This run uses the IHP SG13G2 PDK with a modified .lib file. The gates' delay, capacitance and power values were changed, so the results differ from those of the original IHP SG13G2. The other PDK files (.lef, .gds, wire RC) are unchanged.

==> src/rtl/mips_pkg.sv <==
// -----------------------------------------------------------------------------
// mips_pkg
// Shared definitions for the MIPS pipeline multiply/divide unit.
//   muldiv_op_e     : ctrl encodings presented to b_muldiv
//   muldiv_state_e  : b_muldiv sequencer states
//   MULDIV_ITER     : radix-2 iterations per multiply/divide
//   abs32()         : two's-complement magnitude, optionally signed
// -----------------------------------------------------------------------------
package mips_pkg;

   typedef enum logic [2:0] {
      OP_MULT  = 3'b000,
      OP_MULTU = 3'b001,
      OP_DIV   = 3'b010,
      OP_DIVU  = 3'b011,
      OP_MTHI  = 3'b100,
      OP_MTLO  = 3'b101,
      OP_NOP0  = 3'b110,
      OP_NOP1  = 3'b111
   } muldiv_op_e;

   typedef enum logic [1:0] {
      ST_IDLE = 2'd0,
      ST_RUN  = 2'd1,
      ST_FIX  = 2'd2
   } muldiv_state_e;

   localparam int MULDIV_ITER = 32;
   localparam int MULDIV_CNT_W = $clog2(MULDIV_ITER);

   // Magnitude of a 32-bit value. 0x80000000 maps to itself, which is the
   // correct unsigned magnitude of -2^31.
   function automatic logic [31:0] abs32(input logic [31:0] val, input logic is_signed);
      abs32 = (is_signed && val[31]) ? (~val + 32'd1) : val;
   endfunction

endpackage

==> src/rtl/b_muldiv_step.sv <==
// -----------------------------------------------------------------------------
// b_muldiv_step
// One radix-2 iteration of the multiply/divide datapath (purely combinational).
//   i_op_div  : 0 = shift-add multiply step, 1 = restoring divide step
//   i_acc     : 64-bit working register
//                 multiply: {partial product high, remaining multiplier bits}
//                 divide  : {partial remainder, dividend bits / quotient bits}
//   i_opnd    : multiplicand (multiply) or divisor (divide) magnitude
//   o_acc     : working register after this iteration
// -----------------------------------------------------------------------------
module b_muldiv_step
   import mips_pkg::*;
(
   input  logic        i_op_div,
   input  logic [63:0] i_acc,
   input  logic [31:0] i_opnd,
   output logic [63:0] o_acc
);

   logic [32:0] mul_sum;
   logic [32:0] div_part;
   logic        div_fits;
   logic [31:0] div_diff;

   // Multiply: add the multiplicand into the high half when the current
   // multiplier bit (LSB) is set, then shift the whole accumulator right.
   assign mul_sum = {1'b0, i_acc[63:32]} + {1'b0, i_opnd};

   // Divide: shift the next dividend bit into the partial remainder (33 bits
   // wide) and try to subtract. When it fits the result is below the divisor,
   // so a 32-bit modular difference holds it exactly.
   assign div_part = {i_acc[63:32], i_acc[31]};
   assign div_fits = (div_part >= {1'b0, i_opnd});
   assign div_diff = div_part[31:0] - i_opnd;

   always_comb begin
      // NOTE: every combinational output gets a default first so no path
      // leaves it unassigned and a latch can never be inferred.
      o_acc = i_acc;
      if (i_op_div) begin
         if (div_fits) begin
            o_acc = {div_diff, i_acc[30:0], 1'b1};
         end else begin
            o_acc = {div_part[31:0], i_acc[30:0], 1'b0};
         end
      end else begin
         if (i_acc[0]) begin
            o_acc = {mul_sum, i_acc[31:1]};
         end else begin
            o_acc = {1'b0, i_acc[63:32], i_acc[31:1]};
         end
      end
   end

endmodule

==> src/rtl/b_muldiv.sv <==
// -----------------------------------------------------------------------------
// b_muldiv
// Iterative 32-bit multiply/divide unit with architectural HI/LO registers.
// MULT/MULTU/DIV/DIVU take 33 cycles (32 iterations + sign fix-up);
// MTHI/MTLO write on the start edge.
//   i_b_muldiv_clk        : clock, rising edge
//   i_b_muldiv_rst_n      : asynchronous active-low reset
//   i_b_muldiv_start      : request, sampled only while idle
//   i_b_muldiv_ctrl       : operation (see mips_pkg::muldiv_op_e)
//   i_b_muldiv_operand_1  : rs - multiplicand / dividend / MTHI-MTLO source
//   i_b_muldiv_operand_2  : rt - multiplier / divisor
//   i_b_muldiv_flush      : abort in-flight operation, blocks a new start
//   o_b_muldiv_busy       : multi-cycle operation in flight
//   o_b_muldiv_done       : one-cycle pulse when new HI/LO first visible
//   o_b_muldiv_hi/_lo     : HI / LO registers
// -----------------------------------------------------------------------------
module b_muldiv
   import mips_pkg::*;
(
   input  logic        i_b_muldiv_clk,
   input  logic        i_b_muldiv_rst_n,
   input  logic        i_b_muldiv_start,
   input  logic [2:0]  i_b_muldiv_ctrl,
   input  logic [31:0] i_b_muldiv_operand_1,
   input  logic [31:0] i_b_muldiv_operand_2,
   input  logic        i_b_muldiv_flush,
   output logic        o_b_muldiv_busy,
   output logic        o_b_muldiv_done,
   output logic [31:0] o_b_muldiv_hi,
   output logic [31:0] o_b_muldiv_lo
);

   muldiv_state_e           state_q, state_d;
   logic [MULDIV_CNT_W-1:0] cnt_q, cnt_d;
   logic [63:0]             acc_q, acc_d;
   logic [31:0]             opnd_q, opnd_d;
   logic                    is_div_q, is_div_d;
   logic                    neg_res_q, neg_res_d;   // negate product / quotient
   logic                    neg_rem_q, neg_rem_d;   // negate remainder
   logic                    div_zero_q, div_zero_d;
   logic [31:0]             hi_q, hi_d;
   logic [31:0]             lo_q, lo_d;
   logic                    done_q, done_d;

   muldiv_op_e  op;
   logic        op_signed;
   logic        op_div;
   logic [63:0] step_acc;
   logic        cnt_last;
   logic [63:0] prod_fix;
   logic [31:0] quo_fix;
   logic [31:0] rem_fix;

   assign op        = muldiv_op_e'(i_b_muldiv_ctrl);
   assign op_signed = ~i_b_muldiv_ctrl[0];
   assign op_div    = i_b_muldiv_ctrl[1];
   assign cnt_last  = (cnt_q == MULDIV_CNT_W'(MULDIV_ITER - 1));

   b_muldiv_step u_step (
      .i_op_div (is_div_q),
      .i_acc    (acc_q),
      .i_opnd   (opnd_q),
      .o_acc    (step_acc)
   );

   // Sign correction applied in FIX. Divide-by-zero needs no special remainder
   // handling: the magnitude datapath leaves |dividend| in the remainder and
   // re-applying the dividend sign restores the value as supplied.
   assign prod_fix = neg_res_q ? (~acc_q + 64'd1) : acc_q;
   assign quo_fix  = neg_res_q ? (~acc_q[31:0] + 32'd1) : acc_q[31:0];
   assign rem_fix  = neg_rem_q ? (~acc_q[63:32] + 32'd1) : acc_q[63:32];

   always_comb begin
      state_d    = state_q;
      cnt_d      = cnt_q;
      acc_d      = acc_q;
      opnd_d     = opnd_q;
      is_div_d   = is_div_q;
      neg_res_d  = neg_res_q;
      neg_rem_d  = neg_rem_q;
      div_zero_d = div_zero_q;
      hi_d       = hi_q;
      lo_d       = lo_q;
      done_d     = 1'b0;

      unique case (state_q)
         ST_IDLE: begin
            if (i_b_muldiv_start && !i_b_muldiv_flush) begin
               unique case (op)
                  OP_MULT, OP_MULTU, OP_DIV, OP_DIVU: begin
                     acc_d      = {32'd0, abs32(i_b_muldiv_operand_1, op_signed)};
                     opnd_d     = abs32(i_b_muldiv_operand_2, op_signed);
                     is_div_d   = op_div;
                     neg_res_d  = op_signed & (i_b_muldiv_operand_1[31] ^ i_b_muldiv_operand_2[31]);
                     neg_rem_d  = op_signed & i_b_muldiv_operand_1[31];
                     div_zero_d = op_div & (i_b_muldiv_operand_2 == 32'd0);
                     cnt_d      = '0;
                     state_d    = ST_RUN;
                  end
                  OP_MTHI: hi_d = i_b_muldiv_operand_1;
                  OP_MTLO: lo_d = i_b_muldiv_operand_1;
                  default: ;
               endcase
            end
         end

         ST_RUN: begin
            if (i_b_muldiv_flush) begin
               state_d = ST_IDLE;
            end else begin
               acc_d = step_acc;
               cnt_d = cnt_q + 1'b1;
               if (cnt_last) begin
                  state_d = ST_FIX;
               end
            end
         end

         ST_FIX: begin
            state_d = ST_IDLE;
            if (!i_b_muldiv_flush) begin
               if (is_div_q) begin
                  lo_d = div_zero_q ? 32'hFFFF_FFFF : quo_fix;
                  hi_d = rem_fix;
               end else begin
                  {hi_d, lo_d} = prod_fix;
               end
               done_d = 1'b1;
            end
         end

         default: state_d = ST_IDLE;
      endcase
   end

   // NOTE: the datapath registers are reset along with the control state;
   // they are few and a defined value keeps simulation X-free after reset.
   always_ff @(posedge i_b_muldiv_clk or negedge i_b_muldiv_rst_n) begin
      if (!i_b_muldiv_rst_n) begin
         state_q    <= ST_IDLE;
         cnt_q      <= '0;
         acc_q      <= '0;
         opnd_q     <= '0;
         is_div_q   <= 1'b0;
         neg_res_q  <= 1'b0;
         neg_rem_q  <= 1'b0;
         div_zero_q <= 1'b0;
         hi_q       <= '0;
         lo_q       <= '0;
         done_q     <= 1'b0;
      end else begin
         // NOTE: non-blocking assignments so every flop samples the values
         // from before this edge, independent of statement order.
         state_q    <= state_d;
         cnt_q      <= cnt_d;
         acc_q      <= acc_d;
         opnd_q     <= opnd_d;
         is_div_q   <= is_div_d;
         neg_res_q  <= neg_res_d;
         neg_rem_q  <= neg_rem_d;
         div_zero_q <= div_zero_d;
         hi_q       <= hi_d;
         lo_q       <= lo_d;
         done_q     <= done_d;
      end
   end

   assign o_b_muldiv_busy = (state_q != ST_IDLE);
   assign o_b_muldiv_done = done_q;
   assign o_b_muldiv_hi   = hi_q;
   assign o_b_muldiv_lo   = lo_q;

endmodule

==> config.mk <==
export PLATFORM = ihp-sg13g2
export DESIGN_NAME = b_muldiv
export DESIGN_NICKNAME = d
export VERILOG_FILES = /design/src/rtl/mips_pkg.sv /design/src/rtl/b_muldiv_step.sv /design/src/rtl/b_muldiv.sv
export SDC_FILE = /design/constraint.sdc
export NUM_CORES = 1
export LEC_CHECK = 0
export BUFFER_PORTS_ARGS = -buffer_cell sg13g2_buf_2
export CAP_MARGIN = 10
export CORE_MARGIN = 24
export CORE_UTILIZATION = 28
export CTS_BUF_LIST = sg13g2_buf_4 sg13g2_buf_8 sg13g2_buf_16
export CTS_CLUSTER_SIZE = 4
export DETAILED_ROUTE_END_ITERATION = 10
export GPL_TIMING_DRIVEN = 0
export LIB_FILES = /design/modified/sg13g2_stdcell_typ_1p20V_25C.lib
export PLACE_DENSITY_LB_ADDON = 0.2
export RECOVER_POWER = 25
export SYNTH_ARGS = -nofsm -noshare
export SYNTH_HDL_FRONTEND = slang
export SYNTH_SLANG_ARGS = --single-unit
==> constraint.sdc <==
create_clock -name i_b_muldiv_clk -period 4.8 [get_ports i_b_muldiv_clk]
set_input_delay 0.48 -clock i_b_muldiv_clk [delete_from_list [all_inputs] [get_ports i_b_muldiv_clk]]
set_output_delay 0.48 -clock i_b_muldiv_clk [all_outputs]
set_load 0.02 [all_outputs]
==> ihp-sg13g2_excerpts/config.mk <==
# Some lines of ihp-sg13g2/config.mk
# A value set with ?= is a default, which the design's own settings replace.
export DONT_USE_CELLS += \
sg13g2_lgcp_1 \
sg13g2_sighold \
sg13g2_slgcp_1 \
sg13g2_dfrbp_2
export CORE_MARGIN ?= 17.5
export PLACE_DENSITY ?= 0.65
export MIN_ROUTING_LAYER    ?= Metal2
export MAX_ROUTING_LAYER    ?= Metal5
==> ihp-sg13g2_excerpts/tech.lef <==
# Some lines of ihp-sg13g2/lef/sg13g2_tech.lef
LAYER Metal1
  TYPE ROUTING ;
  DIRECTION HORIZONTAL ;
  PITCH 0.42 ;
  WIDTH 0.16 ;
END Metal1
LAYER Metal2
  TYPE ROUTING ;
  DIRECTION VERTICAL ;
  PITCH 0.48 ;
  WIDTH 0.20 ;
END Metal2
LAYER Metal3
  TYPE ROUTING ;
  DIRECTION HORIZONTAL ;
  PITCH 0.42 ;
  WIDTH 0.20 ;
END Metal3
LAYER Metal4
  TYPE ROUTING ;
  DIRECTION VERTICAL ;
  PITCH 0.48 ;
  WIDTH 0.20 ;
END Metal4
LAYER Metal5
  TYPE ROUTING ;
  DIRECTION HORIZONTAL ;
  PITCH 0.42 ;
  WIDTH 0.20 ;
END Metal5
# Some lines of ihp-sg13g2/lef/sg13g2_stdcell.lef
SITE CoreSite
  CLASS CORE ;
  SIZE 0.48 BY 3.78 ;
END CoreSite
==> ihp-sg13g2_excerpts/setRC.tcl <==
# Some lines of ihp-sg13g2/setRC.tcl
# Resistance in kohm and capacitance in pF, per um of wire. Final timing uses extracted values instead.
set_layer_rc -layer Metal2 -resistance 2.53519E-03 -capacitance 1.69121E-04
set_layer_rc -layer Metal3 -resistance 1.54329E-03 -capacitance 1.82832E-04
set_layer_rc -layer Metal4 -resistance 6.31424E-04 -capacitance 1.66454E-04
set_layer_rc -layer Metal5 -resistance 6.84051E-04 -capacitance 8.57431E-05
set_wire_rc -signal -resistance 2.07259E-03 -capacitance 1.73072E-04
set_wire_rc -clock -resistance 2.48603E-03 -capacitance 1.44812E-04
==> ihp-sg13g2_excerpts/modified/cells.lib <==
/* Modified .lib (not the original IHP SG13G2 values) */
/* Excerpt of the modified library that the flow read. It holds, for a selection of cell families,
   the type with the most instances after synthesis (run 1). Some cells of the worst setup path
   after synthesis (run 1) are included. Some of that path's arcs have their delay table, with only
   the index points near the path's slews and loads. The other tables are samples, cut to their
   first index points. Other cells, attributes and tables are omitted. */
/* /design/modified/sg13g2_stdcell_typ_1p20V_25C.lib (modified) */
library (sg13g2_stdcell_typ_1p20V_25C) {
  delay_model : table_lookup;
  capacitive_load_unit (1,pf);
  leakage_power_unit : "1pW";
  time_unit : "1ns";
  voltage_unit : "1V";
  input_threshold_pct_fall : 50;
  input_threshold_pct_rise : 50;
  nom_voltage : 1.2;
  output_threshold_pct_fall : 50;
  output_threshold_pct_rise : 50;
  slew_lower_threshold_pct_fall : 20;
  slew_lower_threshold_pct_rise : 20;
  slew_upper_threshold_pct_fall : 80;
  slew_upper_threshold_pct_rise : 80;
  power_lut_template (POWER_7x7ds1) {
    variable_1 : input_transition_time;
    variable_2 : total_output_net_capacitance;
  }
  lu_table_template (TIMING_DELAY_7x7ds1) {
    variable_1 : input_net_transition;
    variable_2 : total_output_net_capacitance;
  }
  power_lut_template (passive_POWER_7x1ds1) {
    variable_1 : input_transition_time;
  }
  cell (sg13g2_a21oi_1) {
    area : 9.072;
    cell_leakage_power : 262.152;
    pin (Y) {
      direction : "output";
      function : "!((A1*A2)+B1)";
      timing () {
        related_pin : "A1";
        timing_sense : negative_unate;
        timing_type : combinational;
        cell_rise (TIMING_DELAY_7x7ds1) {
          index_1 ("0.0186, 0.0966");
          index_2 ("0.001, 0.0234");
          values ( \
            "0.0511321, 0.194786", \
            "0.0791861, 0.230167" \
          );
        }
      }
    }
    pin (A1) {
      direction : "input";
      capacitance : 0.00427977;
      rise_capacitance : 0.00424001;
      fall_capacitance : 0.00431953;
    }
    pin (A2) {
      direction : "input";
      capacitance : 0.00433028;
      rise_capacitance : 0.00439606;
      fall_capacitance : 0.00426449;
    }
    pin (B1) {
      direction : "input";
      capacitance : 0.00408717;
      rise_capacitance : 0.0041873;
      fall_capacitance : 0.00398706;
    }
  }
  cell (sg13g2_and2_1) {
    area : 9.072;
    cell_leakage_power : 244.946;
    pin (X) {
      direction : "output";
      function : "(A*B)";
      timing () {
        related_pin : "A";
        timing_sense : positive_unate;
        timing_type : combinational;
        cell_rise (TIMING_DELAY_7x7ds1) {
          index_1 ("0.0186, 0.0966");
          index_2 ("0.001, 0.0234");
          values ( \
            "0.0450823, 0.0918558", \
            "0.0669713, 0.114407" \
          );
        }
      }
    }
    pin (A) {
      direction : "input";
      capacitance : 0.0033816;
      rise_capacitance : 0.00338401;
      fall_capacitance : 0.00337918;
    }
    pin (B) {
      direction : "input";
      capacitance : 0.00337304;
      rise_capacitance : 0.00344403;
      fall_capacitance : 0.00330204;
    }
  }
  cell (sg13g2_buf_1) {
    area : 7.2576;
    cell_leakage_power : 201.88;
    pin (X) {
      direction : "output";
      function : "A";
    }
    pin (A) {
      direction : "input";
      capacitance : 0.00226339;
      rise_capacitance : 0.00229273;
      fall_capacitance : 0.00223405;
    }
  }
  cell (sg13g2_buf_4) {
    area : 14.5152;
    pin (X) {
      direction : "output";
      function : "A";
      timing () {
        related_pin : "A";
        timing_sense : positive_unate;
        timing_type : combinational;
        cell_fall (TIMING_DELAY_7x7ds1) {
          index_1 ("0.0186, 0.0966");
          index_2 ("0.001, 0.0936");
          values ( \
            "0.075558, 0.153242", \
            "0.120813, 0.199717" \
          );
        }
      }
    }
    pin (A) {
      direction : "input";
      capacitance : 0.00370215;
      rise_capacitance : 0.0038592;
      fall_capacitance : 0.00354511;
    }
  }
  cell (sg13g2_dfrbpq_1) {
    area : 48.9888;
    cell_leakage_power : 893.403;
    pin (Q) {
      direction : "output";
      function : "IQ";
      timing () {
        related_pin : "CLK";
        timing_sense : non_unate;
        timing_type : rising_edge;
        cell_rise (TIMING_DELAY_7x7ds1) {
          index_1 ("0.0186, 0.0966, 0.174");
          index_2 ("0.001, 0.0234, 0.039");
          values ( \
            "0.117234, 0.166167, 0.198654", \
            "0.145412, 0.194776, 0.227351", \
            "0.164664, 0.213938, 0.246503" \
          );
        }
      }
    }
    pin (CLK) {
      direction : "input";
      capacitance : 0.00384986;
      rise_capacitance : 0.0041274;
      fall_capacitance : 0.00352605;
      internal_power () {
        rise_power (passive_POWER_7x1ds1) {
          index_1 ("0.0186, 0.0966");
          values ( \
            "0.0112677, 0.0108737" \
          );
        }
      }
    }
    pin (D) {
      direction : "input";
      capacitance : 0.00197327;
      rise_capacitance : 0.00195925;
      fall_capacitance : 0.00198731;
    }
    pin (RESET_B) {
      direction : "input";
      capacitance : 0.00707046;
      rise_capacitance : 0.00708426;
      fall_capacitance : 0.00705895;
    }
    ff (IQ,IQN) {
      clear : "RESET_B'";
      clocked_on : "CLK";
      next_state : "D";
    }
  }
  cell (sg13g2_inv_1) {
    area : 5.4432;
    cell_leakage_power : 127.896;
    pin (Y) {
      direction : "output";
      function : "!(A)";
      timing () {
        related_pin : "A";
        timing_sense : negative_unate;
        timing_type : combinational;
        cell_rise (TIMING_DELAY_7x7ds1) {
          index_1 ("0.0186, 0.0966, 0.174");
          index_2 ("0.001, 0.0234");
          values ( \
            "0.01748, 0.0721624", \
            "0.0338584, 0.108272", \
            "0.0420404, 0.136876" \
          );
        }
      }
    }
    pin (A) {
      direction : "input";
      capacitance : 0.00341227;
      rise_capacitance : 0.00347385;
      fall_capacitance : 0.00335069;
    }
  }
  cell (sg13g2_mux2_1) {
    area : 18.144;
    cell_leakage_power : 608.457;
    pin (X) {
      direction : "output";
      function : "(!S*A0)+(S*A1)";
      timing () {
        related_pin : "A0";
        timing_sense : positive_unate;
        timing_type : combinational;
        cell_rise (TIMING_DELAY_7x7ds1) {
          index_1 ("0.0186, 0.0966, 0.174");
          index_2 ("0.001, 0.0234, 0.039");
          values ( \
            "0.0544337, 0.103091, 0.133675", \
            "0.0789026, 0.127789, 0.15844", \
            "0.0955535, 0.145055, 0.175805" \
          );
        }
      }
    }
    pin (A0) {
      direction : "input";
      capacitance : 0.00430985;
      rise_capacitance : 0.00437567;
      fall_capacitance : 0.00424402;
    }
    pin (A1) {
      direction : "input";
      capacitance : 0.00447115;
      rise_capacitance : 0.0045367;
      fall_capacitance : 0.0044056;
    }
    pin (S) {
      direction : "input";
      capacitance : 0.00782798;
      rise_capacitance : 0.00789971;
      fall_capacitance : 0.00775625;
    }
  }
  cell (sg13g2_nand2_1) {
    area : 7.2576;
    cell_leakage_power : 113.744;
    pin (Y) {
      direction : "output";
      function : "!(A*B)";
    }
    pin (A) {
      direction : "input";
      capacitance : 0.00375171;
      rise_capacitance : 0.00380593;
      fall_capacitance : 0.00369749;
    }
    pin (B) {
      direction : "input";
      capacitance : 0.00387156;
      rise_capacitance : 0.00402484;
      fall_capacitance : 0.00371826;
    }
  }
  cell (sg13g2_nand2_2) {
    area : 10.8864;
    pin (Y) {
      direction : "output";
      function : "!(A*B)";
      timing () {
        related_pin : "B";
        timing_sense : negative_unate;
        timing_type : combinational;
        cell_fall (TIMING_DELAY_7x7ds1) {
          index_1 ("0.0186, 0.0966, 0.174, 0.3294");
          index_2 ("0.001, 0.0468");
          values ( \
            "0.034546, 0.137181", \
            "0.0590762, 0.175258", \
            "0.0728481, 0.207754", \
            "0.0900608, 0.261106" \
          );
        }
      }
    }
    pin (A) {
      direction : "input";
      capacitance : 0.00726911;
      rise_capacitance : 0.00738949;
      fall_capacitance : 0.00714874;
    }
    pin (B) {
      direction : "input";
      capacitance : 0.00742707;
      rise_capacitance : 0.007738;
      fall_capacitance : 0.00711613;
    }
  }
  cell (sg13g2_nand3_1) {
    area : 9.072;
    pin (Y) {
      direction : "output";
      function : "!(A*B*C)";
      timing () {
        related_pin : "B";
        timing_sense : negative_unate;
        timing_type : combinational;
        cell_rise (TIMING_DELAY_7x7ds1) {
          index_1 ("0.0186, 0.0966, 0.174");
          index_2 ("0.001, 0.0234, 0.039");
          values ( \
            "0.0304233, 0.0958882, 0.140515", \
            "0.0587584, 0.140516, 0.186348", \
            "0.0742942, 0.176547, 0.227182" \
          );
        }
      }
    }
    pin (A) {
      direction : "input";
      capacitance : 0.0037437;
      rise_capacitance : 0.00379046;
      fall_capacitance : 0.00369694;
    }
    pin (B) {
      direction : "input";
      capacitance : 0.00391234;
      rise_capacitance : 0.00404938;
      fall_capacitance : 0.00377529;
    }
    pin (C) {
      direction : "input";
      capacitance : 0.00387292;
      rise_capacitance : 0.00403033;
      fall_capacitance : 0.00371552;
    }
  }
  cell (sg13g2_nor2_1) {
    area : 7.2576;
    cell_leakage_power : 137.653;
    pin (Y) {
      direction : "output";
      function : "!(A+B)";
    }
    pin (A) {
      direction : "input";
      capacitance : 0.00386166;
      rise_capacitance : 0.00382547;
      fall_capacitance : 0.00389786;
    }
    pin (B) {
      direction : "input";
      capacitance : 0.00370721;
      rise_capacitance : 0.00380082;
      fall_capacitance : 0.00361358;
    }
  }
  cell (sg13g2_nor4_2) {
    area : 21.7728;
    pin (Y) {
      direction : "output";
      function : "!(A+B+C+D)";
      timing () {
        related_pin : "C";
        timing_sense : negative_unate;
        timing_type : combinational;
        cell_rise (TIMING_DELAY_7x7ds1) {
          index_1 ("0.0186, 0.0966");
          index_2 ("0.001, 0.0468");
          values ( \
            "0.0750215, 0.300535", \
            "0.0944353, 0.321956" \
          );
        }
      }
      timing () {
        related_pin : "D";
        timing_sense : negative_unate;
        timing_type : combinational;
        cell_rise (TIMING_DELAY_7x7ds1) {
          index_1 ("0.0186, 0.0966, 0.174, 0.3294");
          index_2 ("0.001, 0.0468, 0.078");
          values ( \
            "0.051058, 0.278729, 0.430192", \
            "0.0709605, 0.299735, 0.451784", \
            "0.0856162, 0.322126, 0.474026", \
            "0.106115, 0.36932, 0.522123" \
          );
        }
      }
    }
    pin (A) {
      direction : "input";
      capacitance : 0.00731378;
      rise_capacitance : 0.00722928;
      fall_capacitance : 0.00739826;
    }
    pin (B) {
      direction : "input";
      capacitance : 0.00726079;
      rise_capacitance : 0.00723876;
      fall_capacitance : 0.00728281;
    }
    pin (C) {
      direction : "input";
      capacitance : 0.00720352;
      rise_capacitance : 0.00723919;
      fall_capacitance : 0.00716784;
    }
    pin (D) {
      direction : "input";
      capacitance : 0.00702814;
      rise_capacitance : 0.00726272;
      fall_capacitance : 0.00679356;
    }
  }
  cell (sg13g2_o21ai_1) {
    area : 9.072;
    cell_leakage_power : 258.346;
    pin (Y) {
      direction : "output";
      function : "!((A1+A2)*B1)";
      timing () {
        related_pin : "A1";
        timing_sense : negative_unate;
        timing_type : combinational;
        cell_rise (TIMING_DELAY_7x7ds1) {
          index_1 ("0.0186, 0.0966, 0.174");
          index_2 ("0.001, 0.0234");
          values ( \
            "0.0461206, 0.154303", \
            "0.0657903, 0.176662", \
            "0.07858, 0.195798" \
          );
        }
      }
      internal_power () {
        related_pin : "B1";
        rise_power (POWER_7x7ds1) {
          index_1 ("0.0186, 0.0966, 0.174");
          index_2 ("0.001, 0.0234");
          values ( \
            "0.00269278, 0.00350936", \
            "0.00244892, 0.00313407", \
            "0.00268468, 0.00290406" \
          );
        }
      }
    }
    pin (A1) {
      direction : "input";
      capacitance : 0.00485503;
      rise_capacitance : 0.00498842;
      fall_capacitance : 0.00472164;
    }
    pin (A2) {
      direction : "input";
      capacitance : 0.00481046;
      rise_capacitance : 0.00507966;
      fall_capacitance : 0.00454127;
    }
    pin (B1) {
      direction : "input";
      capacitance : 0.00462187;
      rise_capacitance : 0.00475145;
      fall_capacitance : 0.00449228;
    }
  }
  cell (sg13g2_or2_1) {
    area : 9.072;
    cell_leakage_power : 233.237;
    pin (X) {
      direction : "output";
      function : "(A+B)";
    }
    pin (A) {
      direction : "input";
      capacitance : 0.00266625;
      rise_capacitance : 0.00265604;
      fall_capacitance : 0.00267645;
    }
    pin (B) {
      direction : "input";
      capacitance : 0.00248089;
      rise_capacitance : 0.00253688;
      fall_capacitance : 0.00242489;
    }
  }
  cell (sg13g2_or4_1) {
    area : 14.5152;
    pin (X) {
      direction : "output";
      function : "(A+B+C+D)";
      timing () {
        related_pin : "D";
        timing_sense : positive_unate;
        timing_type : combinational;
        cell_fall (TIMING_DELAY_7x7ds1) {
          index_1 ("0.0186, 0.0966, 0.174, 0.3294");
          index_2 ("0.001, 0.0234");
          values ( \
            "0.135088, 0.218341", \
            "0.159913, 0.243506", \
            "0.182926, 0.266902", \
            "0.219616, 0.305101" \
          );
        }
      }
    }
    pin (A) {
      direction : "input";
      capacitance : 0.00279488;
      rise_capacitance : 0.0028091;
      fall_capacitance : 0.00278065;
    }
    pin (B) {
      direction : "input";
      capacitance : 0.00269692;
      rise_capacitance : 0.00273483;
      fall_capacitance : 0.00265902;
    }
    pin (C) {
      direction : "input";
      capacitance : 0.00266154;
      rise_capacitance : 0.0027166;
      fall_capacitance : 0.00260649;
    }
    pin (D) {
      direction : "input";
      capacitance : 0.00257287;
      rise_capacitance : 0.0026855;
      fall_capacitance : 0.00246025;
    }
  }
  cell (sg13g2_xnor2_1) {
    area : 14.5152;
    cell_leakage_power : 297.994;
    pin (Y) {
      direction : "output";
      function : "!(A^B)";
      timing () {
        related_pin : "A";
        timing_sense : non_unate;
        timing_type : combinational;
        cell_rise (TIMING_DELAY_7x7ds1) {
          index_1 ("0.0186, 0.0966, 0.174");
          index_2 ("0.001, 0.0234, 0.039");
          values ( \
            "0.0549401, 0.188279, 0.27911", \
            "0.0827572, 0.220769, 0.311968", \
            "0.100038, 0.248831, 0.340817" \
          );
        }
      }
      internal_power () {
        related_pin : "B";
        rise_power (POWER_7x7ds1) {
          index_1 ("0.0186, 0.0966, 0.174");
          index_2 ("0.001, 0.0234, 0.039");
          values ( \
            "0.0125684, 0.0125161, 0.012231", \
            "0.0120356, 0.0122847, 0.0122242", \
            "0.0120444, 0.0123067, 0.0122198" \
          );
        }
      }
    }
    pin (A) {
      direction : "input";
      capacitance : 0.00775807;
      rise_capacitance : 0.00780387;
      fall_capacitance : 0.00771227;
    }
    pin (B) {
      direction : "input";
      capacitance : 0.00702187;
      rise_capacitance : 0.00705126;
      fall_capacitance : 0.00699247;
    }
  }
}
The following results are with the modified .lib, not the original.
# ---- The excerpt's cells in the synthesized netlist (run 1)
# lib_cell n total_area_um2
set synth_cells_by_type {}
lappend synth_cells_by_type {o21ai_1 279 2531.1}
lappend synth_cells_by_type {nand2_1 269 1952.3}
lappend synth_cells_by_type {buf_1 246 1785.4}
lappend synth_cells_by_type {nor2_1 186 1349.9}
lappend synth_cells_by_type {dfrbpq_1 172 8426.1}
lappend synth_cells_by_type {xnor2_1 168 2438.6}
lappend synth_cells_by_type {a21oi_1 122 1106.8}
lappend synth_cells_by_type {inv_1 95 517.1}
lappend synth_cells_by_type {nand3_1 54 489.9}
lappend synth_cells_by_type {and2_1 32 290.3}
lappend synth_cells_by_type {mux2_1 26 471.7}
lappend synth_cells_by_type {or2_1 18 163.3}
lappend synth_cells_by_type {or4_1 17 246.8}
lappend synth_cells_by_type {buf_4 6 87.1}
lappend synth_cells_by_type {nor4_2 5 108.9}
lappend synth_cells_by_type {nand2_2 1 10.9}
lappend synth_cells_by_type {{types not in the excerpt (17)} 448 5139.1}
lappend synth_cells_by_type {total 2144 27115.1}

# ---- Cell delays on the worst setup path before layout (run 1)
# No wires, ideal clock.
dict set report synth_path_start {
  kind {in2reg}
  input_arrival_ns 0.4800
}
# lib_cell arc edge_in_out input_transition_ns output_load_pF arc_delay_ns out_arrival_ns
set synth_arcs {}
lappend synth_arcs {buf_4 {A -> X} {fall -> fall} 0.0000 0.0274 0.0868 0.5668}
lappend synth_arcs {nor4_2 {C -> Y} {fall -> rise} 0.0424 0.0113 0.1319 0.6987}
lappend synth_arcs {nand4_1 {D -> Y} {rise -> fall} 0.1289 0.0126 0.2176 0.9163}
lappend synth_arcs {nor4_2 {D -> Y} {fall -> rise} 0.1808 0.0119 0.1431 1.0594}
lappend synth_arcs {nand4_1 {D -> Y} {rise -> fall} 0.1452 0.0143 0.2364 1.2958}
lappend synth_arcs {or4_1 {D -> X} {fall -> fall} 0.1988 0.0036 0.1984 1.4941}
lappend synth_arcs {buf_4 {A -> X} {fall -> fall} 0.0443 0.0143 0.1017 1.5958}
lappend synth_arcs {or4_1 {D -> X} {fall -> fall} 0.0326 0.0106 0.1751 1.7709}
lappend synth_arcs {nor4_2 {D -> Y} {fall -> rise} 0.0638 0.0150 0.1324 1.9033}
lappend synth_arcs {nand2_2 {B -> Y} {rise -> fall} 0.1558 0.0151 0.1098 2.0132}
lappend synth_arcs {nor4_2 {D -> Y} {fall -> rise} 0.0728 0.0157 0.1383 2.1515}
lappend synth_arcs {nand4_1 {D -> Y} {rise -> fall} 0.1618 0.0152 0.2486 2.4001}
lappend synth_arcs {nor2_2 {B -> Y} {fall -> rise} 0.2089 0.0081 0.0814 2.4815}
lappend synth_arcs {nand4_1 {D -> Y} {rise -> fall} 0.0678 0.0038 0.1252 2.6066}
lappend synth_arcs {nand3_1 {B -> Y} {fall -> rise} 0.0939 0.0020 0.0612 2.6679}
dict set report synth_path_end {
  t_arrival_ns 2.6679
  t_required_ns 4.7079
  path_slack_ns 2.0400
}

The following results are with the modified .lib, not the original.
==> results by group, run 1 <==
STA
  • TNS Setup: 0 ns
  • Period Utilization, post-route: about four fifths
  • Max Slew Vio Count: 0
  • Slew headroom: 76.6%
  • RSZ-0062 raised after global routing: no
  • Crit path time final: between 3 and 4 ns
  • Worst Tran Pin Value: between 0.5 and 0.6 ns
  • Max-fanout violation count: 1
  • Final setup violation count: 0
  • Fin. Hold Viols: 0
  • Hold Worst Slack: approximately 0.22 ns
  • Fmax: ~260 MHz
  • Worst Skew: around 0.014 ns

Setup path
  • CP Launch Type: flop
  • Worst Path Arrival: ~4.1 ns
  • Cell family with most CP delay: buffers and inverters
  • Buf/Inv on CP: 7
  • Crit-path cells: buf_1 -> nand2b_1 -> a221oi_1 -> nor4_1 -> nor4_1 -> a21o_1 -> buf_2 -> nand4_1 -> buf_2 -> nand4_1 -> nand4_1 -> nand2_1 -> buf_8 -> buf_1 -> buf_2 -> buf_1 -> o21ai_1 -> nand3b_1 -> o21ai_1 -> o21ai_1
  • Slowest-stage cell, CP: buf_1
  • Critical path class: reg -> reg
  • Worst EP required: just over 5 ns
  • CP max FO: 8
  • Crit-path max cell delay: 0.41 ns
  • Critical path endpoint category: flop

Floorplanning
  • Ports: roughly 140
  • Core box area: roughly 95000 µm²
  • Row count: 81
  • Die Wd: ~360 µm
  • Initial Util: between 20 and 30%
  • # Taps: 0
  • Die Ht: between 300 and 400 µm
  • Die area: 129000 µm²

Cells and area
  • Register area: around 8400 µm²
  • Area of the multi-input gates: 16100 µm²
  • Finished Cell Area: 31600 µm²
  • Share of cells above drive strength 1: 5.74%
  • Utilization after layout: 33.1%
  • P&R area growth vs syn: 16.4%
  • Nets@finish: roughly 2500
  • Final cell count without fillers: between 2000 and 2500
  • Fillers: roughly 6500
  • Inserted Diodes: 0

Detailed routing
  • Drt first pass iters: 5
  • Drt drc: 0
  • Drt via density: roughly 6.6
  • WL final: between 90 and 100 mm
  • WL/cell: 36.8 µm
  • 1st-iter DRT viols: about 1200
  • Final ANT Viol Nets: 0
  • Via Count: about 16000

Logic synthesis
  • Complex-gate fraction of the synthesized area: 19.3%
  • Leading area contributor after synthesis: dfrbpq_1
  • Sequential area share after synthesis: between 30% and 40%
  • Yosys cell types: 33
  • Synth Cell Area: between 20000 and 30000 µm²
  • Net Count, Synth: 2215
  • Main combinational cell family by area after synthesis: simple AND/OR/NAND/NOR gates
  • Yosys top cell area share: around 31%
  • Post-synth top cells: o21ai_1, nand2_1, buf_1, nor2_1, dfrbpq_1
  • Primary FF master, synth: dfrbpq_1
  • Simple-Gate Fraction of Synth Area: around a quarter
  • Yosys warning count: 1
  • Cells after synthesis: 2144
  • Post-synthesis mux area share: 1.74%
  • Most frequent cell after synthesis: o21ai_1
  • Ranking of synthesized cells by area: dfrbpq_1, o21ai_1, xnor2_1, nand2_1, buf_1
  • Yosys reg bits: about 170
  • Avg Inst Size Synth: around 13 µm²
  • XOR/XNOR share of the synthesized area: around an eighth

Placement
  • Inst Count DP: 2414
  • Post-DP HPWL: 75.4 mm
  • Placed inst area: a little under 30000 µm²
  • PortBufs: between 100 and 150
  • GPL Wtd Cong: 0.528

Clock network
  • Max Buffers Root-to-Sink: 3
  • CTS tree: built
  • Clock sink count: roughly 170
  • CTS Buf Count: 49
  • PostCTS Resize Cnt: 0
  • Root buffer cell: buf_16
  • Clk slew on worst S/H paths: approximately 0.030 ns
  • Post-CTS setup buffers: 0
  • Worst-Skew Late Latency: 0.38 ns
  • H-tree Lvls: 5
  • Post-CTS Hold Buffers: 0

Power and ir drop
  • Net Sw Frac: a little under two fifths
  • Combinational power share: 48.3%
  • Clock power frac: 24.1%
  • Worst vdd ir: approximately 6.0 mV
  • PwrDens: roughly 290 nW/µm²
  • Sequential share of power: between 20 and 30%
  • Internal: 5.84 mW
  • Sw Pwr: approximately 3.4 mW
  • Pleak: roughly 11000 nW

Global route
  • First-pass GRT wire length: around 130 mm
  • Vias in the first global route: between 15000 and 20000
  • Antenna violations before repair: 0
  • Total global routing overflow: 0
  • Largest net degree at the start of global routing: 17
  • Gr usage total: under 10%

Outcome
  • Failing checks: fanout limit
  • Status: finished, violations left

Min path
  • Hold Crit Class: reg -> reg

Flow run
  • Max Cap Viol: 0
==> placed cells by master (no fill, tap or decap), drive strengths merged <==
cell type,n
buf,607
nor4,39
xor2,62
nand3,54
xnor2,168
a21o,51
a22oi,29
a21oi,123
or4,17
dfrbpq,172
mux2,26
nand3b,8
nor3,66
or2,18
o21ai,279
or3,8
nand4,19
and3,6
nor2b,38
nor2,187
inv,95
and2,32
and4,10
nand2b,48
nand2,270
a221oi,43
==> flip-flops by register name, summed over array words and instances, names as in the netlist <==
| signal | flops |
|---|---|
| state_q | 2 |
| is_div_q | 1 |
| neg_rem_q | 1 |
| cnt_q | 5 |
| neg_res_q | 1 |
| o_b_muldiv_done | 1 |
| acc_q | 64 |
| div_zero_q | 1 |
| o_b_muldiv_hi | 32 |
| o_b_muldiv_lo | 32 |
| opnd_q | 32 |
==> power by group through the flow <==
stage / Clock, mW / Combinational (mW) / Sequential (mW)
after global routing: 2.31 / 4.83 / 2.60
after global placement: 0 / 4.27 / 2.61
after detailed placement: 0 / 4.45 / 2.59
final: 2.24 / 4.49 / 2.57
after floorplan: 0 / 3.30 / 2.64
after CTS: 2.24 / 4.47 / 2.58
==> final cells by class <==
type | count | area share [%]
Clock buffer | 61 | 7.60
Sequential cell | 172 | 26.7
Inverter | 95 | 1.64
Timing Repair Buffer | 270 | 6.46
Multi-Input combinational cell | 1601 | 50.9
Buffer | 276 | 6.72
==> metal layers <==
metal	vias to the layer above	GRT usage [%]	wire length, µm
Metal5	-	0.109	443
Metal4	28	0.262	4610
Metal3	621	16.3	45200
Metal2	7720	19.9	40800
Metal1	7932	-	-
==> path summary, 6_finish.rpt <==
kind	start	end	slack (ns)	cells past startpoint
min	o_b_muldiv_hi[9]$_DFFE_PN0P_	o_b_muldiv_hi[9]$_DFFE_PN0P_	0.22	2
min reg2reg	o_b_muldiv_hi[9]$_DFFE_PN0P_	o_b_muldiv_hi[9]$_DFFE_PN0P_	0.22	2
max	acc_q[31]$_DFFE_PN0P_	acc_q[41]$_DFFE_PN0P_	0.95	20
min in group asynchronous	i_b_muldiv_rst_n	opnd_q[29]$_DFFE_PN0P_	0.72	2
max in group asynchronous	i_b_muldiv_rst_n	o_b_muldiv_hi[22]$_DFFE_PN0P_	2.83	5
max reg2reg	acc_q[31]$_DFFE_PN0P_	acc_q[41]$_DFFE_PN0P_	0.95	20
==> tightest hold or removal path: cells and delay by family, from the launching register on <==
kind	cells	cell delay, ns
AOI/OAI and AO/OA	1	0.03
DFF	1	0.13
and+or+nand+nor	1	0.04
==> kinds of logic (layout without fill, tap and decap cells) <==
family          Yosys count  count (layout)
xor+xnor                230             230
mux                      26              26
buf+inv                 371             702
compound gates          525             525
simple gates            820             820
flops                   172             172
==> metrics by stage <==
step,worst slack [ns],power [mW]
after floorplan,2.04,5.94
after global placement,0.671,6.88
after detailed placement,0.922,7.05
after CTS,0.930,9.29
after global routing,0.674,9.74
final,0.951,9.30
(Power assumes the default switching activity.)
==> run 2, diff against run 1 <==
- clock period: 4.8 -> 3.71 ns (I/O delays scaled with it)
The following results are with the modified .lib, not the original.
==> run 2 against run 1 <==
Effect of this change: sequential share of layout area about the same; via count down 0.56%; global-route usage unchanged; total power up 30%; clock power up 29%; largest power group unchanged; critical endpoint unchanged; the flow still finishes with violations (fanout limit); sequential power up 30%; non-clock buffer count unchanged; clock-buffer cell count unchanged; setup slack worse by 0.68 ns; die area unchanged.
==> results by group, run 2 (same netlist as run 1, synthesis figures left out) <==
Cells and area
  • Inserted Diodes: 0
  • Commonest non-fill, non-tap cell in the layout: buf_1
  • Most frequent cells in the layout: buf_1, o21ai_1, nand2_1, nor2_1, dfrbpq_1
  • Most flop-heavy register: acc_q
  • Share of cells above drive strength 1: under 10%
  • Final cell count without fillers: about 2500
  • Nets@finish: between 2000 and 3000
  • P&R area growth vs syn: 16.4%
  • Max reg flops: 64
  • Utilization after layout: between 30 and 40%

Clock network
  • H-tree Lvls: 5
  • Max Buffers Root-to-Sink: 3
  • CTS Buf Count: between 40 and 50
  • Worst-Skew Late Latency: 0.38 ns
  • Post-CTS setup buffers: 0
  • Clock sink count: 172
  • Clk slew on worst S/H paths: around 0.030 ns
  • CTS tree: built
  • Root buffer cell: buf_16

Detailed routing
  • Via Count: around 16000
  • Drt drc: 0
  • Drt first pass iters: 5
  • Final ANT Viol Nets: 0
  • WL final: slightly above 90 mm
  • 1st-iter DRT viols: between 1000 and 1500
  • WL/cell: approximately 37 µm
  • Drt via density: about 6.5

Placement
  • GPL Wtd Cong: roughly 0.53
  • Inst Count DP: ~2400
  • Post-DP HPWL: 75.4 mm
  • Pre-CTS setup slack: -0.168 ns
  • PortBufs: approximately 110

STA
  • Worst Tran Pin Value: a little over 0.6 ns
  • Fin. Hold Viols: 0
  • Crit path time final: between 3 and 4 ns
  • Period Utilization, post-route: about 93%
  • Final setup violation count: 0
  • Slew headroom: 75.9%
  • Fmax: about 290 MHz
  • Max-fanout violation count: 1
  • Worst Skew: 0.0129 ns
  • Final WS setup: ~0.27 ns
  • Max Slew Vio Count: 0
  • TNS Setup: 0 ns
  • RSZ-0062 raised after global routing: no

Setup path
  • Crit-path cells: buf_1 -> nand2b_1 -> a221oi_1 -> nor4_1 -> nor4_2 -> a21o_1 -> buf_2 -> nand4_1 -> buf_2 -> nand4_1 -> nand4_1 -> nand2_1 -> buf_8 -> buf_2 -> buf_2 -> buf_2 -> o21ai_1 -> nand3b_1 -> o21ai_1 -> o21ai_1
  • CP Launch Type: flop
  • Critical path class: reg -> reg
  • CP max FO: 8
  • Crit-path max cell delay: roughly 0.32 ns
  • Slowest-stage cell, CP: a221oi_1
  • Critical path endpoint category: flop
  • Worst EP required: 3.97 ns
  • Top cell by count, worst path: buf_2
  • Worst Path Arrival: approximately 3.7 ns

Power and ir drop
  • Internal: between 7 and 8 mW
  • Design Power: ~12 mW
  • PwrDens: approximately 380 nW/µm²
  • Clock power frac: 24.0%
  • Sw Pwr: 4.47 mW
  • Net Sw Frac: ~37%
  • Worst vdd ir: between 7 and 8 mV
  • Sequential share of power: between 20 and 30%
  • Combinational power share: approximately half
  • Pleak: ~11000 nW

Floorplanning
  • Initial Util: between 20 and 30%
  • # Taps: 0
  • Ports: around 140
  • Row count: 81
  • Die Wd: 359 µm
  • Core box area: between 90000 and 100000 µm²
  • Die area: around 130000 µm²
  • Die Ht: about 360 µm

Global route
  • Gr usage total: ~9.1%
  • Antenna violations before repair: 0
  • Vias in the first global route: ~16000
  • First-pass GRT wire length: 129 mm
  • Largest net degree at the start of global routing: 17
  • Total global routing overflow: 0

Min path
  • Hold Crit Class: in -> reg

Flow run
  • Max Cap Viol: 0

Outcome
  • Failing checks: fanout limit
  • Status: finished, violations left
## run 2: per-layer routing
metal | vias to the layer above | wire [µm] | part of all wire (%) | track usage, %
Metal1 | 7936 | - | - | -
Metal3 | 575 | 45200 | 50 | 16.3
Metal4 | 21 | 4000 | 4.4 | 0.262
Metal2 | 7678 | 41500 | 46 | 19.9
Metal5 | - | 390 | 0.43 | 0.109
## run 2: path summary, 6_finish.rpt
| kind | slack [ns] | depth (start not counted) | end | startpoint |
|---|---|---|---|---|
| max | 0.27 | 20 | acc_q[41]$_DFFE_PN0P_ | acc_q[31]$_DFFE_PN0P_ |
| min | 0.19 | 2 | opnd_q[0]$_DFFE_PN0P_ | i_b_muldiv_operand_2[0] |
| max reg2reg | 0.27 | 20 | acc_q[41]$_DFFE_PN0P_ | acc_q[31]$_DFFE_PN0P_ |
| min reg2reg | 0.22 | 2 | o_b_muldiv_hi[9]$_DFFE_PN0P_ | o_b_muldiv_hi[9]$_DFFE_PN0P_ |
| max in group asynchronous | 1.87 | 5 | state_q[0]$_DFFE_PN0P_ | i_b_muldiv_rst_n |
| min in group asynchronous | 0.61 | 2 | opnd_q[29]$_DFFE_PN0P_ | i_b_muldiv_rst_n |
## run 2: through the flow
step           hold WS, ns  area (µm²)
2_1_floorplan        0.207       27100
3_3_place_gp         0.217       28100
3_5_place_dp         0.220       29300
4_1_cts              0.147       31700
5_1_grt              0.148       31600
6_report             0.186       31600
## run 2: critical path: cells and delay by family, from the launching register on
family,cells,cell delay [ns]
buffers and inverters,7,1.40
AOI/OAI and AO/OA,5,0.72
DFF,1,0.12
and+or+nand+nor,8,1.06
## run 2: what timing repair did
item | 4_1_cts | 5_1_grt
endpoints found under the setup margin | 16 | 13
gates resized for setup | 3 | 2
hold buffers | 0 | 0
## run 2: layout make-up
cell class                      count  area [µm²]
Buffer                            276        2120
Clock buffer                       61        2400
Fill cell                        6480       63700
Inverter                           95         517
Multi-Input combinational cell   1601       16100
Sequential cell                   172        8430
Timing Repair Buffer              270        2040
## run 2: power by group through the flow
stage	Clock, mW	Combinational, mW	Sequential (mW)
global placement	0	5.52	3.38
detailed placement	0	5.76	3.35
finish	2.90	5.83	3.33
floorplan	0	4.27	3.41
global route	2.99	6.27	3.36
CTS	2.90	5.79	3.33
==> run 3, diff against run 2 <==
- CTS_BUF_LIST: sg13g2_buf_4 sg13g2_buf_8 sg13g2_buf_16 -> unset
- SYNTH_HIERARCHICAL: unset -> 1
The following results are with the modified .lib, not the original.
==> run 3 against run 2 <==
Effect of this change: sequential power up 6.0%; sequential share of layout area fell by 1.4 points; worst hold slack lost 0.0068 ns; final area is 5.5% higher; the run still ends with fanout limit unresolved; clock-buffer cell count is the same; clock skew rose by 0.00098 ns; fmax up 1.6%; wire length rose by 0.89%; final cell count grew 2.3%.
==> results by group, run 3 <==
Floorplanning
  • Core box area: a little over 100000 µm²
  • Row count: 84
  • Die Wd: around 370 µm
  • Die area: about 140000 µm²
  • Ports: about 140
  • Die Ht: 368 µm
  • Initial Util: approximately 28%
  • # Taps: 0

Outcome
  • Failing checks: fanout limit
  • Status: finished, violations left

Power and ir drop
  • Sequential share of power: between 30% and 40%
  • Worst vdd ir: ~8.3 mV
  • Net Sw Frac: a little over a third
  • PwrDens: ~350 nW/µm²
  • Pleak: around 12000 nW
  • Clock power frac: between 20% and 30%
  • Combinational power share: between 40 and 50%
  • Sw Pwr: 4.23 mW
  • Internal: ~7.5 mW
  • Design Power: between 10 and 15 mW

Logic synthesis
  • Complex-gate fraction of the synthesized area: about a fifth
  • Simple-Gate Fraction of Synth Area: 25.6%
  • Cells after synthesis: 2188
  • Main combinational cell family by area after synthesis: simple AND/OR/NAND/NOR gates
  • Primary FF master, synth: dfrbpq_1
  • Avg Inst Size Synth: 13.1 µm²
  • Yosys warning count: 4
  • Yosys reg bits: roughly 170
  • Yosys cell types: 41
  • Net Count, Synth: 2259
  • Ranking of synthesized cells by area: dfrbpq_1, o21ai_1, xnor2_1, a21oi_1, nor2_1
  • Yosys top cell area share: approximately 29%
  • Most frequent cell after synthesis: o21ai_1
  • Leading area contributor after synthesis: dfrbpq_1
  • Sequential area share after synthesis: between 20 and 30%
  • XOR/XNOR share of the synthesized area: a little over a tenth
  • Post-synth top cells: o21ai_1, nor2_1, nand2_1, a21oi_1, dfrbpq_1
  • Post-synthesis mux area share: between 3 and 4%
  • Synth Cell Area: 28700 µm²

Setup path
  • CP max FO: 8
  • Critical path class: reg -> reg
  • Critical path endpoint category: flop
  • Setup slack, reg-to-reg: ~0.33 ns
  • Worst-case reg-to-reg path depth: 21
  • CP Launch Type: flop
  • Slowest-stage cell, CP: nand4_1
  • Worst EP required: roughly 4.0 ns
  • Crit-path max cell delay: ~0.28 ns
  • Cell family with most CP delay: simple AND/OR/NAND/NOR gates
  • Crit-path cells: buf_4 -> buf_1 -> nor2b_1 -> nor4_1 -> nand4_1 -> nand4_1 -> nand3_1 -> a21oi_1 -> o21ai_1 -> a221oi_1 -> buf_2 -> nor2_1 -> buf_4 -> buf_2 -> buf_8 -> buf_2 -> nand3_1 -> nand3_1 -> nor4_1 -> nand3_1 -> o21ai_1
  • FF-to-FF Start: opnd_q[26]$_DFFE_PN0P_
  • Top cell by count, worst path: nand3_1
  • Buf/Inv on CP: 7
  • Worst Path Arrival: between 3 and 4 ns
  • FF-to-FF End: acc_q[60]$_DFFE_PN0P_

STA
  • Hold Worst Slack: between 0.15 and 0.2 ns
  • Period Utilization, post-route: between 90% and 100%
  • TNS Setup: 0 ns
  • Max Slew Vio Count: 0
  • Final setup violation count: 0
  • Final WS setup: roughly 0.33 ns
  • Fin. Hold Viols: 0
  • Worst Tran Pin Value: between 0.5 and 0.6 ns
  • Slew headroom: 76.7%
  • Worst Skew: between 0.01 and 0.015 ns
  • Max-fanout violation count: 1
  • Crit path time final: between 3 and 4 ns
  • Fmax: 296 MHz
  • RSZ-0062 raised after global routing: no

Clock network
  • Root buffer cell: buf_16
  • H-tree Lvls: 5
  • Clk slew on worst S/H paths: around 0.030 ns
  • CTS Buf Count: 49
  • Clock sink count: between 150 and 200
  • Max Buffers Root-to-Sink: 3
  • Worst-Skew Late Latency: approximately 0.38 ns
  • Post-CTS Hold Buffers: 0
  • CTS tree: built

Global route
  • Antenna violations before repair: 0
  • Largest net degree at the start of global routing: 17
  • Total global routing overflow: 0
  • Vias in the first global route: 17109
  • First-pass GRT wire length: roughly 130 mm
  • Gr usage total: under 10%

Detailed routing
  • WL final: 91.9 mm
  • WL/cell: roughly 36 µm
  • Drt drc: 0
  • Final ANT Viol Nets: 0
  • Drt via density: between 6 and 7
  • Drt first pass iters: 5
  • 1st-iter DRT viols: approximately 1100
  • Via Count: roughly 17000

Placement
  • Post-DP HPWL: between 70 and 80 mm
  • Inst Count DP: approximately 2500
  • Pre-CTS setup slack: -0.322 ns
  • GPL Wtd Cong: ~0.55
  • PortBufs: ~120

Min path
  • WHS Path Cells: 2
  • Worst Hold Launch: i_b_muldiv_operand_2[0]
  • Worst Hold End: opnd_q[0]$_DFFE_PN0P_
  • Hold Crit Class: in -> reg

Cells and area
  • Fillers: about 6900
  • P&R area growth vs syn: 16.0%
  • Most flop-heavy register: acc_q
  • Most frequent cells in the layout: buf_1, o21ai_1, nor2_1, nand2_1, a21oi_1
  • Nets@finish: ~2600
  • Inserted Diodes: 0
  • Max reg flops: 64
  • Share of cells above drive strength 1: between 10% and 20%
  • Commonest non-fill, non-tap cell in the layout: buf_1
  • Final cell count without fillers: 2533

Flow run
  • Max Cap Viol: 0
run 3: per-stage QoR:
step	area, µm²	utilization (%)
final	33300	32.8
after global routing	33300	32.8
after CTS	33400	32.8
after detailed placement	31000	30.4
after global placement	29700	29.3
after floorplan	28700	-
run 3: cell families after synthesis:
| logic type | count (synthesis) |
|---|---|
| flip-flops | 172 |
| multiplexers | 57 |
| XOR/XNOR | 217 |
| AND/OR/NAND/NOR | 826 |
| buffers and inverters | 346 |
| AO/OA/AOI/OAI | 570 |
run 3: metal layers:
metal	wire [µm]	vias to the layer above	track usage, %	part of all wire (%)
Metal5	13	-	0	0.014
Metal4	4770	6	0.578	5.2
Metal3	42300	598	14.4	46
Metal2	44800	8065	20.4	49
Metal1	-	8301	-	-
run 3: layout make-up:
cell class                      count  area [µm²]  share of cell area [%]
Sequential cell                   172        8430                    25.3
Multi-Input combinational cell   1670       17200                    51.8
Inverter                          120         655                    1.97
Clock buffer                       61        2400                    7.20
Buffer                            226        2390                    7.18
Timing Repair Buffer              284        2200                    6.59
run 3: worst max-delay path by stage:
stage                                       from                            to  slack [ns]  depth (start not counted)
after floorplan            acc_q[37]$_DFFE_PN0P_         acc_q[57]$_DFFE_PN0P_        1.39                         16
after global placement          i_b_muldiv_rst_n  o_b_muldiv_lo[7]$_DFFE_PN0P_       -0.33                          1
after detailed placement   acc_q[37]$_DFFE_PN0P_         acc_q[60]$_DFFE_PN0P_       -0.32                         21
after CTS                  acc_q[37]$_DFFE_PN0P_         acc_q[60]$_DFFE_PN0P_        0.09                         21
after global routing       acc_q[37]$_DFFE_PN0P_         acc_q[60]$_DFFE_PN0P_       0.004                         22
final                     opnd_q[26]$_DFFE_PN0P_         acc_q[60]$_DFFE_PN0P_        0.33                         21
run 3: what timing repair did:
action | CTS | global route
gates cloned | 0 | 0
setup buffers | 1 | 2
gates resized for setup | 2 | 0
hold endpoints to repair | 0 | 0
pin swaps | 1 | 1
setup endpoints to repair | 15 | 9
run 3: worst register-to-register path: stages, from the launching register on:
cell and delay, ns:
dfrbpq_1 0.14, buf_4 0.13, buf_1 0.22, nor2b_1 0.13, nor4_1 0.25, nand4_1 0.28, nand4_1 0.13, nand3_1 0.21
a21oi_1 0.15, o21ai_1 0.09, a221oi_1 0.16, buf_2 0.16, nor2_1 0.04, buf_4 0.12, buf_2 0.21, buf_8 0.16
buf_2 0.20, nand3_1 0.10, nand3_1 0.10, nor4_1 0.15, nand3_1 0.12, o21ai_1 0.05
run 3: power groups by stage:
stage               Sequential [mW]  Clock, mW  Combinational (mW)
finish                         3.53       2.88                5.37
global route                   3.58       2.98                5.80
CTS                            3.54       2.89                5.36
detailed placement             3.56          0                5.34
global placement               3.58          0                5.15
floorplan                      3.51          0                4.03
